Note: the PDK is modified. The flow below ran on IHP SG13G2 with a modified .lib file, in which the cells' delays, pin capacitances and power were randomly rescaled. The results are therefore not those of the original IHP SG13G2. The other PDK files (.lef, .gds, wire RC) are unchanged.

<file path="config.mk">
export PLATFORM = ihp-sg13g2
export DESIGN_NAME = mem_bus_arbiter
export DESIGN_NICKNAME = d
export VERILOG_FILES = /design/src/rtl/mem_bus_arbiter.sv
export SDC_FILE = /design/constraint.sdc
export NUM_CORES = 1
export LEC_CHECK = 0
export ABC_AREA = 1
export BUFFER_PORTS_ARGS = -buffer_cell sg13g2_buf_2
export CORE_UTILIZATION = 40
export CTS_CLUSTER_SIZE = 4
export DETAILED_ROUTE_END_ITERATION = 12
export LIB_FILES = /design/modified/sg13g2_stdcell_typ_1p20V_25C.lib
export MAX_ROUTING_LAYER = Metal4
export PLACE_DENSITY = 0.66
export REMOVE_ABC_BUFFERS = 1
export SLEW_MARGIN = 20
export SYNTH_ARGS = -nofsm -noshare
export SYNTH_HDL_FRONTEND = slang
export SYNTH_SLANG_ARGS = --single-unit
</file>
<file path="constraint.sdc">
create_clock -name clk -period 1.3 [get_ports clk]
set_clock_uncertainty 0.1 [all_clocks]
set_input_delay 0.13 -clock clk [delete_from_list [all_inputs] [get_ports clk]]
set_output_delay 0.13 -clock clk [all_outputs]
set_load 0.05 [all_outputs]
</file>
<file path="src/rtl/mem_bus_arbiter.sv">
// Shares one memory bus between an instruction-fetch port and a data load/store port.
// One transaction at a time; data has priority, with a streak limit so fetch cannot starve.
module mem_bus_arbiter #(
  parameter int unsigned WAIT_CYCLES  = 1,
  parameter int unsigned MAX_D_STREAK = 4
) (
  input  logic        clk,
  input  logic        rst,
  input  logic        if_req,
  input  logic [31:0] if_addr,
  output logic        if_ack,
  output logic [31:0] if_rddata,
  input  logic        d_req,
  input  logic [31:0] d_addr,
  input  logic [31:0] d_wrdata,
  input  logic        d_wren,
  output logic        d_ack,
  output logic [31:0] d_rddata,
  output logic [31:0] bus_addr,
  output logic [31:0] bus_wrdata,
  output logic        bus_wren,
  input  logic [31:0] bus_rddata,
  output logic        busy,
  output logic        owner
);

  typedef enum logic [1:0] {
    StIdle   = 2'd0,
    StAccess = 2'd1,
    StDone   = 2'd2
  } state_e;

  localparam logic [3:0] CntInit   = 4'(WAIT_CYCLES - 1);
  localparam logic [3:0] StreakMax = 4'(MAX_D_STREAK);

  state_e      state_q, state_d;
  logic [3:0]  cnt_q, cnt_d;
  logic [3:0]  streak_q, streak_d;
  logic        owner_q, owner_d;
  logic        store_q, store_d;
  logic        bus_wren_q, bus_wren_d;
  logic [31:0] bus_addr_q, bus_addr_d;
  logic [31:0] bus_wrdata_q, bus_wrdata_d;
  logic [31:0] if_rddata_q, if_rddata_d;
  logic [31:0] d_rddata_q, d_rddata_d;

  logic grant;
  logic pick_data;
  logic last_beat;

  always_comb begin
    grant     = (state_q == StIdle) && (if_req || d_req);
    // Data wins a tie unless it has already used up its streak while fetch waited.
    pick_data = d_req && !(if_req && (streak_q == StreakMax));
    last_beat = (state_q == StAccess) && (cnt_q == 4'd0);
  end

  // FSM state register
  always_ff @(posedge clk or negedge rst) begin
    if (!rst) begin
      state_q <= StIdle;
    end else begin
      state_q <= state_d;
    end
  end

  // FSM next state
  always_comb begin
    state_d = state_q;
    unique case (state_q)
      StIdle:   if (grant) state_d = StAccess;
      StAccess: if (cnt_q == 4'd0) state_d = StDone;
      StDone:   state_d = StIdle;
      default:  state_d = StIdle;
    endcase
  end

  // FSM outputs
  always_comb begin
    busy   = (state_q != StIdle);
    owner  = owner_q;
    if_ack = (state_q == StDone) && !owner_q;
    d_ack  = (state_q == StDone) && owner_q;
  end

  // Datapath next state
  always_comb begin
    cnt_d        = cnt_q;
    streak_d     = streak_q;
    owner_d      = owner_q;
    store_d      = store_q;
    bus_wren_d   = 1'b0;
    bus_addr_d   = bus_addr_q;
    bus_wrdata_d = bus_wrdata_q;
    if_rddata_d  = if_rddata_q;
    d_rddata_d   = d_rddata_q;

    if (grant) begin
      owner_d = pick_data;
      cnt_d   = CntInit;
      if (pick_data) begin
        bus_addr_d   = d_addr;
        bus_wrdata_d = d_wrdata;
        bus_wren_d   = d_wren;
        store_d      = d_wren;
      end else begin
        bus_addr_d   = if_addr;
        bus_wrdata_d = 32'h0;
        store_d      = 1'b0;
      end
    end else if ((state_q == StAccess) && (cnt_q != 4'd0)) begin
      cnt_d = cnt_q - 4'd1;
    end

    if (state_q == StIdle) begin
      if (grant && !pick_data) begin
        streak_d = 4'd0;
      end else if (grant && if_req) begin
        streak_d = (streak_q == StreakMax) ? streak_q : streak_q + 4'd1;
      end else if (!if_req) begin
        streak_d = 4'd0;
      end
    end

    // Store read-back is meaningless, so d_rddata keeps the last load value.
    if (last_beat) begin
      if (!owner_q) begin
        if_rddata_d = bus_rddata;
      end else if (!store_q) begin
        d_rddata_d = bus_rddata;
      end
    end
  end

  always_ff @(posedge clk or negedge rst) begin
    if (!rst) begin
      cnt_q        <= 4'd0;
      streak_q     <= 4'd0;
      owner_q      <= 1'b0;
      store_q      <= 1'b0;
      bus_wren_q   <= 1'b0;
      bus_addr_q   <= 32'h0;
      bus_wrdata_q <= 32'h0;
      if_rddata_q  <= 32'h0;
      d_rddata_q   <= 32'h0;
    end else begin
      cnt_q        <= cnt_d;
      streak_q     <= streak_d;
      owner_q      <= owner_d;
      store_q      <= store_d;
      bus_wren_q   <= bus_wren_d;
      bus_addr_q   <= bus_addr_d;
      bus_wrdata_q <= bus_wrdata_d;
      if_rddata_q  <= if_rddata_d;
      d_rddata_q   <= d_rddata_d;
    end
  end

  assign bus_addr   = bus_addr_q;
  assign bus_wrdata = bus_wrdata_q;
  assign bus_wren   = bus_wren_q;
  assign if_rddata  = if_rddata_q;
  assign d_rddata   = d_rddata_q;

endmodule

</file>
<file path="ihp-sg13g2_excerpts/config.mk">
# Excerpt of ihp-sg13g2/config.mk
# A value set with ?= is a default, which the design's own settings replace.
export DONT_USE_CELLS += \
sg13g2_lgcp_1 \
sg13g2_sighold \
sg13g2_slgcp_1 \
sg13g2_dfrbp_2
export IO_PLACER_V ?= Metal2
export IO_PLACER_H ?= Metal3
export MIN_ROUTING_LAYER    ?= Metal2
export MAX_ROUTING_LAYER    ?= Metal5
</file>
<file path="ihp-sg13g2_excerpts/tech.lef">
# Excerpt of ihp-sg13g2/lef/sg13g2_tech.lef
LAYER Metal2
  TYPE ROUTING ;
  DIRECTION VERTICAL ;
  PITCH 0.48 ;
  WIDTH 0.20 ;
END Metal2
LAYER Metal3
  TYPE ROUTING ;
  DIRECTION HORIZONTAL ;
  PITCH 0.42 ;
  WIDTH 0.20 ;
END Metal3
LAYER Metal4
  TYPE ROUTING ;
  DIRECTION VERTICAL ;
  PITCH 0.48 ;
  WIDTH 0.20 ;
END Metal4
LAYER Metal5
  TYPE ROUTING ;
  DIRECTION HORIZONTAL ;
  PITCH 0.42 ;
  WIDTH 0.20 ;
END Metal5
# Excerpt of ihp-sg13g2/lef/sg13g2_stdcell.lef
SITE CoreSite
  CLASS CORE ;
  SIZE 0.48 BY 3.78 ;
END CoreSite
</file>
<file path="ihp-sg13g2_excerpts/setRC.tcl">
# Excerpt of ihp-sg13g2/setRC.tcl
# kohm/um and pF/um, for estimates until the routed wires are extracted.
set_layer_rc -layer Metal2 -resistance 2.53519E-03 -capacitance 1.69121E-04
set_layer_rc -layer Metal3 -resistance 1.54329E-03 -capacitance 1.82832E-04
set_layer_rc -layer Metal4 -resistance 6.31424E-04 -capacitance 1.66454E-04
set_layer_rc -layer Metal5 -resistance 6.84051E-04 -capacitance 8.57431E-05
set_wire_rc -signal -resistance 2.07259E-03 -capacitance 1.73072E-04
set_wire_rc -clock -resistance 2.48603E-03 -capacitance 1.44812E-04
</file>
<file path="ihp-sg13g2_excerpts/modified/cells.lib">
/* modified .lib: these are not the original PDK's values */
/* Excerpt of the modified library that the flow read. It holds, for a selection of cell families,
   the type with the most total area after synthesis of run 1. It also covers part of the worst
   setup path after layout of run 1. Delay tables are given for some arcs of that path, cut to the
   rows and columns near its slews and loads. Further tables are examples, with their first few
   index points only. Other cells, attributes and tables are omitted. */
/* /design/modified/sg13g2_stdcell_typ_1p20V_25C.lib (modified) */
library (sg13g2_stdcell_typ_1p20V_25C) {
  delay_model : table_lookup;
  capacitive_load_unit (1,pf);
  leakage_power_unit : "1pW";
  time_unit : "1ns";
  voltage_unit : "1V";
  input_threshold_pct_fall : 50;
  input_threshold_pct_rise : 50;
  nom_voltage : 1.2;
  output_threshold_pct_fall : 50;
  output_threshold_pct_rise : 50;
  slew_lower_threshold_pct_fall : 20;
  slew_lower_threshold_pct_rise : 20;
  slew_upper_threshold_pct_fall : 80;
  slew_upper_threshold_pct_rise : 80;
  power_lut_template (POWER_7x7ds1) {
    variable_1 : input_transition_time;
    variable_2 : total_output_net_capacitance;
  }
  lu_table_template (TIMING_DELAY_7x7ds1) {
    variable_1 : input_net_transition;
    variable_2 : total_output_net_capacitance;
  }
  power_lut_template (passive_POWER_7x1ds1) {
    variable_1 : input_transition_time;
  }
  cell (sg13g2_and3_1) {
    area : 12.7008;
    cell_leakage_power : 184.794;
    pin (X) {
      direction : "output";
      function : "(A*B*C)";
      max_capacitance : 0.3;
      timing () {
        related_pin : "A";
        timing_sense : positive_unate;
        timing_type : combinational;
        cell_rise (TIMING_DELAY_7x7ds1) {
          index_1 ("0.0186, 0.0966, 0.174");
          index_2 ("0.001, 0.0234, 0.039");
          values ( \
            "0.0997894, 0.183714, 0.232513", \
            "0.135087, 0.219578, 0.268697", \
            "0.160782, 0.246977, 0.29612" \
          );
        }
      }
    }
    pin (A) {
      direction : "input";
      capacitance : 0.00268786;
    }
    pin (B) {
      direction : "input";
      capacitance : 0.00266527;
    }
    pin (C) {
      direction : "input";
      capacitance : 0.00267383;
    }
  }
  cell (sg13g2_buf_2) {
    area : 9.072;
    pin (X) {
      direction : "output";
      function : "A";
      max_capacitance : 0.6;
      timing () {
        related_pin : "A";
        timing_sense : positive_unate;
        timing_type : combinational;
        cell_rise (TIMING_DELAY_7x7ds1) {
          index_1 ("0.0186, 0.0966, 0.174, 0.3294, 0.6408");
          index_2 ("0.001, 0.0468, 0.078");
          values ( \
            "0.0521435, 0.117368, 0.158069", \
            "0.0869628, 0.153192, 0.193849", \
            "0.109492, 0.177099, 0.217818", \
            "0.142097, 0.213637, 0.253693", \
            "0.186871, 0.267607, 0.307242" \
          );
        }
        cell_fall (TIMING_DELAY_7x7ds1) {
          index_1 ("0.0186, 0.0966, 0.174");
          index_2 ("0.001, 0.0468");
          values ( \
            "0.0567744, 0.113988", \
            "0.0905157, 0.148939", \
            "0.112699, 0.172894" \
          );
        }
      }
    }
    pin (A) {
      direction : "input";
      capacitance : 0.00220018;
    }
  }
  cell (sg13g2_buf_8) {
    area : 23.5872;
    cell_leakage_power : 865.863;
    pin (X) {
      direction : "output";
      function : "A";
      max_capacitance : 2.4;
    }
    pin (A) {
      direction : "input";
      capacitance : 0.00719526;
    }
  }
  cell (sg13g2_dfrbpq_1) {
    area : 48.9888;
    cell_leakage_power : 301.204;
    pin (Q) {
      direction : "output";
      function : "IQ";
      max_capacitance : 0.3;
      timing () {
        related_pin : "CLK";
        timing_sense : non_unate;
        timing_type : rising_edge;
        cell_rise (TIMING_DELAY_7x7ds1) {
          index_1 ("0.0186, 0.0966, 0.174");
          index_2 ("0.001, 0.0234, 0.039");
          values ( \
            "0.146933, 0.208263, 0.24898", \
            "0.18225, 0.24412, 0.284946", \
            "0.206379, 0.268135, 0.308951" \
          );
        }
      }
    }
    pin (CLK) {
      direction : "input";
      capacitance : 0.00193878;
      internal_power () {
        rise_power (passive_POWER_7x1ds1) {
          index_1 ("0.0186, 0.0966");
          values ( \
            "0.0118201, 0.0114067" \
          );
        }
      }
    }
    pin (D) {
      direction : "input";
      capacitance : 0.000993734;
    }
    pin (RESET_B) {
      direction : "input";
      capacitance : 0.00356066;
    }
    ff (IQ,IQN) {
      clear : "RESET_B'";
      clocked_on : "CLK";
      next_state : "D";
    }
  }
  cell (sg13g2_dlygate4sd3_1) {
    area : 16.3296;
    pin (X) {
      direction : "output";
      function : "A";
      max_capacitance : 0.3;
      timing () {
        related_pin : "A";
        timing_sense : positive_unate;
        timing_type : combinational;
        cell_fall (TIMING_DELAY_7x7ds1) {
          index_1 ("0.0186, 0.0966, 0.174");
          index_2 ("0.001, 0.0234, 0.039");
          values ( \
            "0.333805, 0.406458, 0.443169", \
            "0.37393, 0.446561, 0.482791", \
            "0.407543, 0.480232, 0.517004" \
          );
        }
      }
    }
    pin (A) {
      direction : "input";
      capacitance : 0.00126147;
    }
  }
  cell (sg13g2_inv_1) {
    area : 5.4432;
    cell_leakage_power : 80.6441;
    pin (Y) {
      direction : "output";
      function : "!(A)";
      max_capacitance : 0.3;
      timing () {
        related_pin : "A";
        timing_sense : negative_unate;
        timing_type : combinational;
        cell_rise (TIMING_DELAY_7x7ds1) {
          index_1 ("0.0186, 0.0966");
          index_2 ("0.001, 0.0234");
          values ( \
            "0.0248833, 0.102725", \
            "0.0481984, 0.154129" \
          );
        }
      }
      internal_power () {
        related_pin : "A";
        rise_power (POWER_7x7ds1) {
          index_1 ("0.0186, 0.0966, 0.174");
          index_2 ("0.001, 0.0234, 0.039");
          values ( \
            "0.00104768, 0.00134725, 0.00134313", \
            "0.00104736, 0.00118049, 0.00123338", \
            "0.00117397, 0.00114205, 0.00117401" \
          );
        }
      }
    }
    pin (A) {
      direction : "input";
      capacitance : 0.00203589;
    }
  }
  cell (sg13g2_nand2_1) {
    area : 7.2576;
    cell_leakage_power : 66.6214;
    pin (Y) {
      direction : "output";
      function : "!(A*B)";
      max_capacitance : 0.3;
      timing () {
        related_pin : "A";
        timing_sense : negative_unate;
        timing_type : combinational;
        cell_fall (TIMING_DELAY_7x7ds1) {
          index_1 ("0.0186, 0.0966, 0.174");
          index_2 ("0.001, 0.0234");
          values ( \
            "0.0250239, 0.103038", \
            "0.0439329, 0.137447", \
            "0.0545913, 0.166994" \
          );
        }
      }
      timing () {
        related_pin : "B";
        timing_sense : negative_unate;
        timing_type : combinational;
        cell_rise (TIMING_DELAY_7x7ds1) {
          index_1 ("0.0186, 0.0966, 0.174");
          index_2 ("0.001, 0.0234");
          values ( \
            "0.0219777, 0.0748967", \
            "0.0433564, 0.110783", \
            "0.0547285, 0.139523" \
          );
        }
      }
      internal_power () {
        related_pin : "B";
        rise_power (POWER_7x7ds1) {
          index_1 ("0.0186, 0.0966, 0.174");
          index_2 ("0.001, 0.0234");
          values ( \
            "0.00147698, 0.00158869", \
            "0.00136147, 0.00148561", \
            "0.00144956, 0.00143892" \
          );
        }
      }
    }
    pin (A) {
      direction : "input";
      capacitance : 0.00256848;
    }
    pin (B) {
      direction : "input";
      capacitance : 0.00265053;
    }
  }
  cell (sg13g2_nor2_1) {
    area : 7.2576;
    cell_leakage_power : 65.5096;
    pin (Y) {
      direction : "output";
      function : "!(A+B)";
      max_capacitance : 0.3;
      timing () {
        related_pin : "A";
        timing_sense : negative_unate;
        timing_type : combinational;
        cell_rise (TIMING_DELAY_7x7ds1) {
          index_1 ("0.0186, 0.0966");
          index_2 ("0.001, 0.0234");
          values ( \
            "0.0369142, 0.152167", \
            "0.0577373, 0.179555" \
          );
        }
      }
    }
    pin (A) {
      direction : "input";
      capacitance : 0.00258458;
    }
    pin (B) {
      direction : "input";
      capacitance : 0.0024812;
    }
  }
  cell (sg13g2_o21ai_1) {
    area : 9.072;
    cell_leakage_power : 143.103;
    pin (Y) {
      direction : "output";
      function : "!((A1+A2)*B1)";
      max_capacitance : 0.3;
      timing () {
        related_pin : "A1";
        timing_sense : negative_unate;
        timing_type : combinational;
        cell_rise (TIMING_DELAY_7x7ds1) {
          index_1 ("0.0186, 0.0966, 0.174");
          index_2 ("0.001, 0.0234");
          values ( \
            "0.0868939, 0.290715", \
            "0.123953, 0.332842", \
            "0.148049, 0.368895" \
          );
        }
      }
    }
    pin (A1) {
      direction : "input";
      capacitance : 0.00273096;
    }
    pin (A2) {
      direction : "input";
      capacitance : 0.00270589;
    }
    pin (B1) {
      direction : "input";
      capacitance : 0.0025998;
    }
  }
  cell (sg13g2_xnor2_1) {
    area : 14.5152;
    cell_leakage_power : 167.5;
    pin (Y) {
      direction : "output";
      function : "!(A^B)";
      max_capacitance : 0.3;
      timing () {
        related_pin : "A";
        timing_sense : non_unate;
        timing_type : combinational;
        cell_rise (TIMING_DELAY_7x7ds1) {
          index_1 ("0.0186, 0.0966, 0.174");
          index_2 ("0.001, 0.0234");
          values ( \
            "0.069083, 0.236747", \
            "0.104061, 0.2776", \
            "0.12579, 0.312886" \
          );
        }
      }
    }
    pin (A) {
      direction : "input";
      capacitance : 0.00494718;
    }
    pin (B) {
      direction : "input";
      capacitance : 0.00447771;
    }
  }
}
</file>
(results with the modified .lib)
## Use of the excerpt's cells after synthesis of run 1

Instances and area:

| cell type | number | area (um2) |
|---|---|---|
| dfrbpq_1 | 141 | 6907.4 |
| nand2_1 | 340 | 2467.6 |
| inv_1 | 69 | 375.6 |
| buf_8 | 13 | 306.6 |
| buf_2 | 18 | 163.3 |
| nor2_1 | 7 | 50.8 |
| xnor2_1 | 2 | 29.0 |
| and3_1 | 1 | 12.7 |
| o21ai_1 | 1 | 9.1 |
| other types (12) | 174 | 1620.3 |
| total | 766 | 11942.4 |

## Cell delays on the worst setup path of the routed design of run 1

With extracted wires. A load is pins plus wire; the timer also models wire resistance, so a delay can differ from the table's value at that load.

| start of the path | value |
|---|---|
| kind | input port to flip-flop |
| arrival at the input port | 0.1300 ns |

Arc by arc:

| cell type | pins | transitions | input wire delay (ns) | slew at the input (ns) | output load (pF) | arc delay (ns) | arrival at the output (ns) |
|---|---|---|---|---|---|---|---|
| dlygate4sd3_1 | A->X | fall->fall | 0.0000 | 0.0001 | 0.0068 | 0.3430 | 0.4730 |
| buf_2 | A->X | fall->fall | 0.0001 | 0.0440 | 0.0115 | 0.0808 | 0.5539 |
| o21ai_1 | A1->Y | fall->rise | 0.0002 | 0.0284 | 0.0190 | 0.2555 | 0.8096 |
| buf_2 | A->X | rise->rise | 0.0002 | 0.2782 | 0.0283 | 0.1730 | 0.9828 |
| buf_2 | A->X | rise->rise | 0.0003 | 0.0682 | 0.0289 | 0.1142 | 1.0974 |
| buf_2 | A->X | rise->rise | 0.0005 | 0.0643 | 0.0332 | 0.1186 | 1.2164 |
| nand2_1 | A->Y | rise->fall | 0.0001 | 0.0718 | 0.0056 | 0.0560 | 1.2726 |
| nand2_1 | B->Y | fall->rise | 0.0001 | 0.0424 | 0.0041 | 0.0365 | 1.3092 |

| end of the path | value |
|---|---|
| arrival | 1.3092 ns |
| required time | 1.4015 ns |
| setup slack | 0.0923 ns |

(results with the modified .lib)
==> results_dict.tcl, run 1 <==
set metrics [dict create \
    status "finished, violations left" \
    violations "max-fanout violations" \
    crit_required_ps 1400 \
    die_x_um 208 \
    die-area_mm2 0.0432 \
    fp.dieH_um 208 \
    worstMarginPinSlew_ps 278 \
    clk_pin_slew_ps 20 \
    dp_cells 1086 \
    overflow 0 \
    clock_latency_ps 310 \
    antenna_found_initial 0 \
    path_cells "dlygate4sd3_1 -> buf_2 -> o21ai_1 -> buf_2 -> buf_2 -> buf_2 -> nand2_1 -> nand2_1" \
    clk_path_buf_depth 3 \
    synth.most_common_cell "nand2_1" \
    crit_family "buffers and inverters" \
    whs_ps 91.9 \
    io_buffers 265 \
    drv_slew 0 \
    r2r-start "state_q[0]" \
    crit_buf_inv 5 \
    cts-root-buf "buf_8" \
    slew-limit-headroom_pct 88.9 \
    ys_warn_count 1 \
    ys_types 21 \
    cpMaxStageDelayCell "dlygate4sd3_1" \
    nWellTaps 0 \
    detail-route-antenna-nets 0 \
    path_common_cell "buf_2" \
    r2r_slack_ps 160 \
    via_per_inst 5.36 \
    hold_end "bus_addr[31]" \
    htree_levels 5 \
    vdd_drop_max_v 0.0161 \
    worst_r2r_path_depth 7 \
    hold_depth 5 \
    cts_made_buffers 49 \
    synthToLayoutAreaGrowth_pct 52.1 \
    cp_max_fo 7 \
    critPathMaxStageDelay_ps 340 \
    routed-via-count 6844 \
    drv_cap 0 \
    diodes 0 \
    rows 45 \
    worstSetupEndpointType "flop" \
    wirelength_metal2_um 15600 \
    total_power_mw 21.4 \
    power_leakage_nw 769 \
    netlist_area_mm2 0.0119 \
    dr_wl_metal4_um 1180 \
    gp_congestion 0.771 \
    drv_fanout 1 \
    io_pins 266 \
    drive_gt1_share_pct 25.9 \
    grt_first_pass_wirelength_um 50100 \
    hp-start "d_req" \
    grt_pass1_vias 7217 \
    yosysTopAreaCellShare_pct 57.8 \
    hold_viol 0 \
    synthFlopType "dfrbpq_1" \
    cts.sinks 141 \
    hpwl_um 23400 \
    synth_commonest_cells "nand2_1, dfrbpq_1, nand3_1, inv_1, buf_2" \
    drc_errors 0 \
    grt_usage_pct 14.1 \
    ys_ff_latch 141 \
    rsz0062_at_grt "false" \
    cts_tree "done" \
    synth_top_area_cell "dfrbpq_1" \
    finalCritPeriodShare_pct 92.9 \
    fin_cells 1278 \
    max_freq_mhz 828 \
    crit_path_start_kind "input port" \
    synth_area_leaders "dfrbpq_1, nand2_1, nand3_1" \
    finalWirelength_um 33300 \
    grt_max_degree 17 \
    wl_per_cell_um 26.1 \
    design.core.area_mm2 0.0293 \
    cp.arrival_ps 1310 \
    syn_area_per_cell_um2 15.6 \
    drtIter0Drc 314 \
    wl_metal3_um 16500 \
    period_minus_slack_ps 1210 \
    nNetsFinal 1400 \
    crit_type "input port to flop" \
    drtPass1Iterations 4 \
    reg2reg_to "if_rddata[30]" \
    initial_core_util_pct 40.7 \
    synthCells 766 \
    setup_viol_count_final 0 \
    powerDensity_mw_per_mm2 1180 \
    hold_path.class "input port to flop" \
    cp-startpoint "if_req" \
    yosysSeqAreaShare_pct 57.8 \
]
[metal layers]
layer   up-vias  share of wire (%)  track usage, %
Metal5        -                  0               -
Metal2     3145                 47            22.8
Metal4        0                3.6           0.514
Metal3      193                 49            17.9
Metal1     3506                  -               -
[per-stage QoR]
| stage | utilization (%) | cell area [µm²] | worst slack (ps) | TNS, ps |
|---|---|---|---|---|
| after global placement | 49.3 | 14500 | 126 | 0 |
| after global routing | 62.0 | 18200 | 11.8 | 0 |
| after CTS | 62.0 | 18200 | 96.3 | 0 |
| after floorplan | - | 11300 | -1910 | -150170 |
| final | 62.0 | 18200 | 92.3 | 0 |
| after detailed placement | 49.3 | 14500 | 116 | 0 |
[sequential cells by signal, summed over array words and instances (netlist names)]
signal,flops
cnt_q,4
streak_q,4
store_q,1
d_rddata,32
state_q,2
bus_wren,1
bus_wrdata,32
owner,1
if_rddata,32
bus_addr,32
[cells by family after synthesis]
kind of cell | count (synthesis) | share of synthesized area (%)
XOR/XNOR | 3 | 0.365
buffers and inverters | 120 | 8.72
AND/OR/NAND/NOR | 501 | 33.0
flip-flops | 141 | 57.8
AO/OA/AOI/OAI | 1 | 0.0760
[power by group]
group          switching (mW)  internal (mW)  total, mW
Clock                    1.29           3.00       4.29
Combinational            5.34           1.89       7.23
Sequential              0.686           9.23       9.91
[area by class of cell]
class,instances,area (µm²)
clock buffer,49,1500
clock inverter,13,70.8
fill,1444,11200
inverter,72,397
multi-input combinational,505,3990
sequential,141,6910
timing repair buffer,498,5290
[placed cells by master (no fill, tap or decap), types with 4 or more instances in the layout]
cell	Yosys	routed
dfrbpq_1	141	141
nor2b_1	4	4
dlygate4sd3_1	0	130
nand2_1	340	340
buf_16	0	16
nand3_1	137	137
nor2_1	7	7
buf_1	10	96
buf_8	13	33
buf_2	18	272
inv_1	69	82
[worst max path at each step]
stage / to / slack, ps / cells past startpoint
after floorplan: bus_addr[0] / -1910 / 4
after global placement: d_rddata[5] / 130 / 6
after detailed placement: d_rddata[28] / 120 / 6
after CTS: bus_wrdata[27] / 100 / 8
after global routing: d_rddata[27] / 10 / 6
final: bus_wrdata[27] / 90 / 8
[worst reg2reg max path: cells and delay by family (launching register included)]
kind / cells / stage delay (ps)
simple gates: 5 / 460
flops: 1 / 180
buf+inv: 2 / 290
[what timing repair did]
item | CTS | global route
hold buffers | 130 | 0
endpoints found under the hold margin | 134 | 0
setup endpoints to repair | 0 | 0
setup buffers | 0 | 0
gates resized for setup | 0 | 0
(Power assumes the default switching activity.)
==> inputs of run 2 (changes only) <==
==> constraint.sdc (replaced) <==
create_clock -name clk -period 1.3 [get_ports clk]
set_clock_uncertainty 0.1 [all_clocks]
set_input_delay 0.13 -clock clk [delete_from_list [all_inputs] [get_ports clk]]
set_output_delay 0.13 -clock clk [all_outputs]
set_load 0.02 [all_outputs]
(results with the modified .lib)
==> run 2 against run 1 <==
Net effect:
- largest power group unchanged
- routed wire length rose by 1.0%
- die area did not move
- core utilization barely moved
- largest cell class unchanged
- maximum frequency rose by 2.0%
- cell area about the same
- cell count grew 0.16%
- the flow still finishes with violations (max-fanout violations)
- combinational power is 27% lower
- total power decreased by 8.9%
- sequential share of layout area about the same
==> results_dict.tcl, run 2 (synthesis gave the netlist of run 1 again) <==
set metrics [dict create \
    status "finished, violations left" \
    violations "max-fanout violations" \
    drc_errors 0 \
    nWellTaps 0 \
    wl_per_cell_um 26.3 \
    finalWirelength_um 33600 \
    detail-route-antenna-nets 0 \
    grt_max_degree 17 \
    grt_usage_pct 14.2 \
    cts-root-buf "buf_8" \
    rsz0062_at_grt "false" \
    crit_family "buffers and inverters" \
    drv_slew 0 \
    initial_core_util_pct 40.7 \
    critPathMaxStageDelay_ps 200 \
    die_x_um 208 \
    layout_commonest_cell "nand2_1" \
    cts_tree "done" \
    vdd_drop_max_v 0.0218 \
    hpwl_um 23200 \
    cts_made_buffers 49 \
    cp.arrival_ps 950 \
    cpMaxStageDelayCell "dfrbpq_1" \
    final_core_util_pct 62.0 \
    path_cells "inv_2 -> buf_1 -> nor3_1 -> buf_2" \
    drv_fanout 1 \
    setup_slack_ps 116 \
    gp_congestion 0.770 \
    nNetsFinal 1402 \
    clk_path_buf_depth 3 \
    crit_type "flop to output pin" \
    io_buffers 265 \
    crit_path_start_kind "flop" \
    cp_max_fo 7 \
    fp.dieH_um 208 \
    cp-startpoint "owner" \
    drtPass1Iterations 4 \
    place_ws_ps 136 \
    htree_levels 5 \
    die-area_mm2 0.0432 \
    power_leakage_nw 770 \
    drive_gt1_share_pct 25.9 \
    drv_cap 0 \
    synthToLayoutAreaGrowth_pct 52.2 \
    crit_required_ps 1070 \
    worstSetupEndpointType "output pin" \
    design.core.area_mm2 0.0293 \
    hold_path.class "input port to flop" \
    mostFrequentLayoutCells "nand2_1, buf_2, dfrbpq_1" \
    hp-start "d_req" \
    timing.setup.tns_ps 0 \
    crit_buf_inv 3 \
    grt_pass1_vias 7275 \
    drtIter0Drc 326 \
    grt_first_pass_wirelength_um 50400 \
    r2r-start "state_q[0]" \
    hold_viol 0 \
    diodes 0 \
    routed-via-count 6863 \
    powerDensity_mw_per_mm2 1070 \
    cts.sinks 141 \
    via_per_inst 5.36 \
    antenna_found_initial 0 \
    setup_viol_count_final 0 \
    clk_pin_slew_ps 20 \
    period_minus_slack_ps 1180 \
    io_pins 266 \
    max_freq_mhz 845 \
    rows 45 \
    overflow 0 \
    r2r_slack_ps 150 \
    finalCritPeriodShare_pct 91.1 \
    worstMarginPinSlew_ps 257 \
    clock_latency_ps 310 \
    slew-limit-headroom_pct 89.8 \
]
==> run 2: changes by cell type in the layout (fill, tap and decap cells not counted), sizes merged <==
cell and change:
buf +2
==> run 2: final cells by class <==
cell class	instances	area (µm²)
Fill cell	1439	11100
Sequential cell	141	6910
Timing Repair Buffer	500	5300
Multi-Input combinational cell	505	3990
Clock buffer	49	1500
Inverter	72	397
Clock inverter	13	70.8
==> run 2: repair_timing <==
action / 4_1_cts / 5_1_grt
hold buffers: 130 / 0
gates resized for setup: 0 / 0
setup buffers: 0 / 2
setup endpoints to repair: 0 / 10
hold endpoints to repair: 134 / 0
==> run 2: final timing paths <==
| check | endpoint | depth (start not counted) |
|---|---|---|
| setup / recovery | d_ack | 4 |
| hold / removal | bus_addr[31] | 5 |
| setup reg to reg | if_rddata[7] | 7 |
| hold reg to reg | if_rddata[27] | 2 |
| max in group asynchronous | bus_addr[18] | 3 |
| min in group asynchronous | bus_wrdata[18] | 2 |
==> run 2: worst min-delay path, cell delays in order <==
cell and delay, ps:
buf_2 50, buf_1 140, nand3_1 90, nand3_1 40, nand2_1 30
==> run 2: power by group <==
group          internal (mW)  switching (mW)
registers               9.23           0.708
clock network           3.00            1.33
logic                   1.86            3.41
total                   14.1            5.44
==> run 2: metal layers <==
metal,wire (µm),vias up,track usage [%]
Metal1,-,3507,-
Metal2,16000,3163,23.3
Metal4,991,0,0.154
Metal3,16700,193,18.2
Metal5,0,-,-
==> run 2: metrics by stage <==
step	power, mW	area (µm²)	hold WS [ps]	cells
floorplan	12.7	11300	110	718
global placement	14.9	14500	142	1086
detailed placement	15.0	14500	144	1086
CTS	19.5	18200	78.7	1278
global route	20.5	18200	100	1280
finish	19.5	18200	94.4	1280
==> inputs of run 3 (changes only) <==
--- a/config.mk
+++ b/config.mk
@@ -7,13 +7,15 @@
 export LEC_CHECK = 0
 export ABC_AREA = 1
 export BUFFER_PORTS_ARGS = -buffer_cell sg13g2_buf_2
+export CORE_ASPECT_RATIO = 0.6
 export CORE_UTILIZATION = 40
 export CTS_CLUSTER_SIZE = 4
 export DETAILED_ROUTE_END_ITERATION = 12
 export LIB_FILES = /design/modified/sg13g2_stdcell_typ_1p20V_25C.lib
 export MAX_ROUTING_LAYER = Metal4
-export PLACE_DENSITY = 0.66
+export PLACE_DENSITY = 0.67
 export REMOVE_ABC_BUFFERS = 1
+export SETUP_SLACK_MARGIN = 0.05
 export SLEW_MARGIN = 20
 export SYNTH_ARGS = -nofsm -noshare
 export SYNTH_HDL_FRONTEND = slang
(results with the modified .lib)
==> run 3 against run 2 <==
Net effect:
- the flow still finishes with violations (max-fanout violations)
- first-iteration DRC count unchanged
- setup slack worse by 19 ps
- sequential share of layout area fell by 0.20 points
- critical endpoint is now bus_addr[28]
- highest routed layer unchanged
==> results_dict.tcl, run 3 (synthesis gave the netlist of run 1 again) <==
set metrics [dict create \
    clock_latency_ps 310 \
    io_buffers 265 \
    routed-via-count 6768 \
    setup_slack_ps 97.0 \
    grt_busiest_layer "Metal2" \
    design.core.area_mm2 0.0295 \
    hold_viol 0 \
    multi_input_area_mm2 0.00399 \
    grt_pass1_vias 7101 \
    total_power_mw 19.5 \
    powerDensity_mw_per_mm2 1070 \
    die-area_mm2 0.0436 \
    rsz0062_at_grt "false" \
    detail-route-antenna-nets 0 \
    clk_pin_slew_ps 20 \
    switching_share_pct 27.7 \
    cts_made_buffers 49 \
    drv_cap 0 \
    nFillCells 1506 \
    critPathMaxStageDelay_ps 360 \
    drv_slew 0 \
    crit_buf_inv 6 \
    grt_first_pass_wirelength_um 50200 \
    place_ws_ps 112 \
    cts-root-buf "buf_8" \
    synthToLayoutAreaGrowth_pct 53.0 \
    internal_power_mw 14.1 \
    hpwl_um 24000 \
    htree_levels 5 \
    power_frac_clock_pct 22.2 \
    overflow 0 \
    seqCellArea_mm2 0.00691 \
    drive_gt1_share_pct 26.6 \
    crit_type "input port to flop" \
    vdd_drop_max_v 0.0449 \
    dp_cells 1095 \
    r2r-start "state_q[0]" \
    setup_viol_count_final 0 \
    crit_required_ps 1400 \
    fin_cells 1288 \
    metal3_usage_pct 15.2 \
    grt_usage_pct 13.7 \
    crit_family "buffers and inverters" \
    antenna_found_initial 0 \
    layout_commonest_cell "nand2_1" \
    via_per_inst 5.25 \
    clk_path_buf_depth 3 \
    violations "max-fanout violations" \
    drc_errors 0 \
    period_minus_slack_ps 1200 \
    cp_max_fo 5 \
    nWellTaps 0 \
    drtIter0Drc 326 \
    p_sw_mw 5.41 \
    grtUsagemetal2_pct 25.1 \
    p_comb_share_pct 27.2 \
    grt_max_degree 17 \
    p_seq_share_pct 50.6 \
    io_pins 266 \
    fp.dieH_um 169 \
    gp_congestion 0.702 \
    cp-startpoint "if_req" \
    gr-usage-metal4_pct 0.507 \
    status "finished, violations left" \
    power_leakage_nw 766 \
    diodes 0 \
    drtPass1Iterations 4 \
    finalWirelength_um 33300 \
    nNetsFinal 1410 \
    drv_fanout 1 \
    finalCritPeriodShare_pct 92.5 \
    max_freq_mhz 831 \
    mostFrequentLayoutCells "nand2_1, buf_2, dfrbpq_1" \
    path_common_cell "buf_1" \
    placed_area_mm2 0.0145 \
    slew-limit-headroom_pct 92.2 \
    hold_path.class "input port to async pin" \
    die_x_um 258 \
    worstMarginPinSlew_ps 194 \
    worstSetupEndpointType "flop" \
    crit_path_start_kind "input port" \
    cpMaxStageDelayCell "dlygate4sd3_1" \
    path_cells "dlygate4sd3_1 -> buf_2 -> o21ai_1 -> buf_1 -> buf_2 -> buf_1 -> buf_1 -> nand2_1 -> nand2_1" \
    wl_per_cell_um 25.8 \
    rows 35 \
    cp.arrival_ps 1300 \
    initial_core_util_pct 40.5 \
    design_area_mm2 0.0183 \
    cts.sinks 141 \
    cts_tree "done" \
]
-- run 3: cell types whose count changed in the layout (fill, tap and decap cells not counted) --
cell           before  now
buf_2             272  283
buf_1              98   93
buf_4               0    1
dlygate4sd3_1     130  131
-- run 3: repair_timing --
item / 4_1_cts / 5_1_grt
setup buffers: 0 / 0
hold buffers: 131 / 0
endpoints found under the setup margin: 0 / 17
endpoints found under the hold margin: 134 / 0
gates resized for setup: 0 / 7
-- run 3: power groups by stage --
stage | Combinational (mW) | Sequential, mW | Clock (mW)
final | 5.32 | 9.88 | 4.34
after global routing | 5.93 | 10.0 | 4.62
after CTS | 5.34 | 9.89 | 4.40
after detailed placement | 5.14 | 9.90 | 0
after global placement | 5.06 | 9.91 | 0
after floorplan | 1.66 | 11.0 | 0
-- run 3: metal layers --
| layer | routed length [µm] | share of wire, % |
|---|---|---|
| Metal4 | 1590 | 4.8 |
| Metal2 | 18100 | 54 |
| Metal5 | 0 | 0 |
| Metal3 | 13600 | 41 |
-- run 3: worst register-to-register path, stage by stage (launching register included) --
cell,delay [ps]
dfrbpq_1,170
nor2_1,120
o21ai_1,110
buf_2,110
nor2_2,140
buf_2,130
buf_2,100
nand2_1,60
inv_1,40
-- run 3: final cells by class --
cell class | instances | share of cell area, %
Clock buffer | 49 | 8.23
Clock inverter | 13 | 0.387
Inverter | 72 | 2.17
Multi-Input combinational cell | 505 | 21.9
Sequential cell | 141 | 37.8
Timing Repair Buffer | 508 | 29.5
-- run 3: stage by stage --
step | TNS, ps | utilization [%] | hold WS (ps)
global route | 0 | 62.0 | 89.1
floorplan | -145070 | - | 110
global placement | 0 | 49.3 | 142
detailed placement | 0 | 49.3 | 146
CTS | 0 | 61.9 | 88.4
finish | 0 | 62.0 | 83.6
-- run 3: worst paths after layout --
path                                   to  slack, ps  depth (start not counted)
setup / recovery             bus_addr[28]        100                          9
hold / removal             bus_wrdata[22]         80                          2
setup reg to reg                 bus_wren        130                          8
hold reg to reg             if_rddata[25]        150                          2
max in group asynchronous    bus_addr[29]        710                          3
min in group clk            if_rddata[25]        150                          2
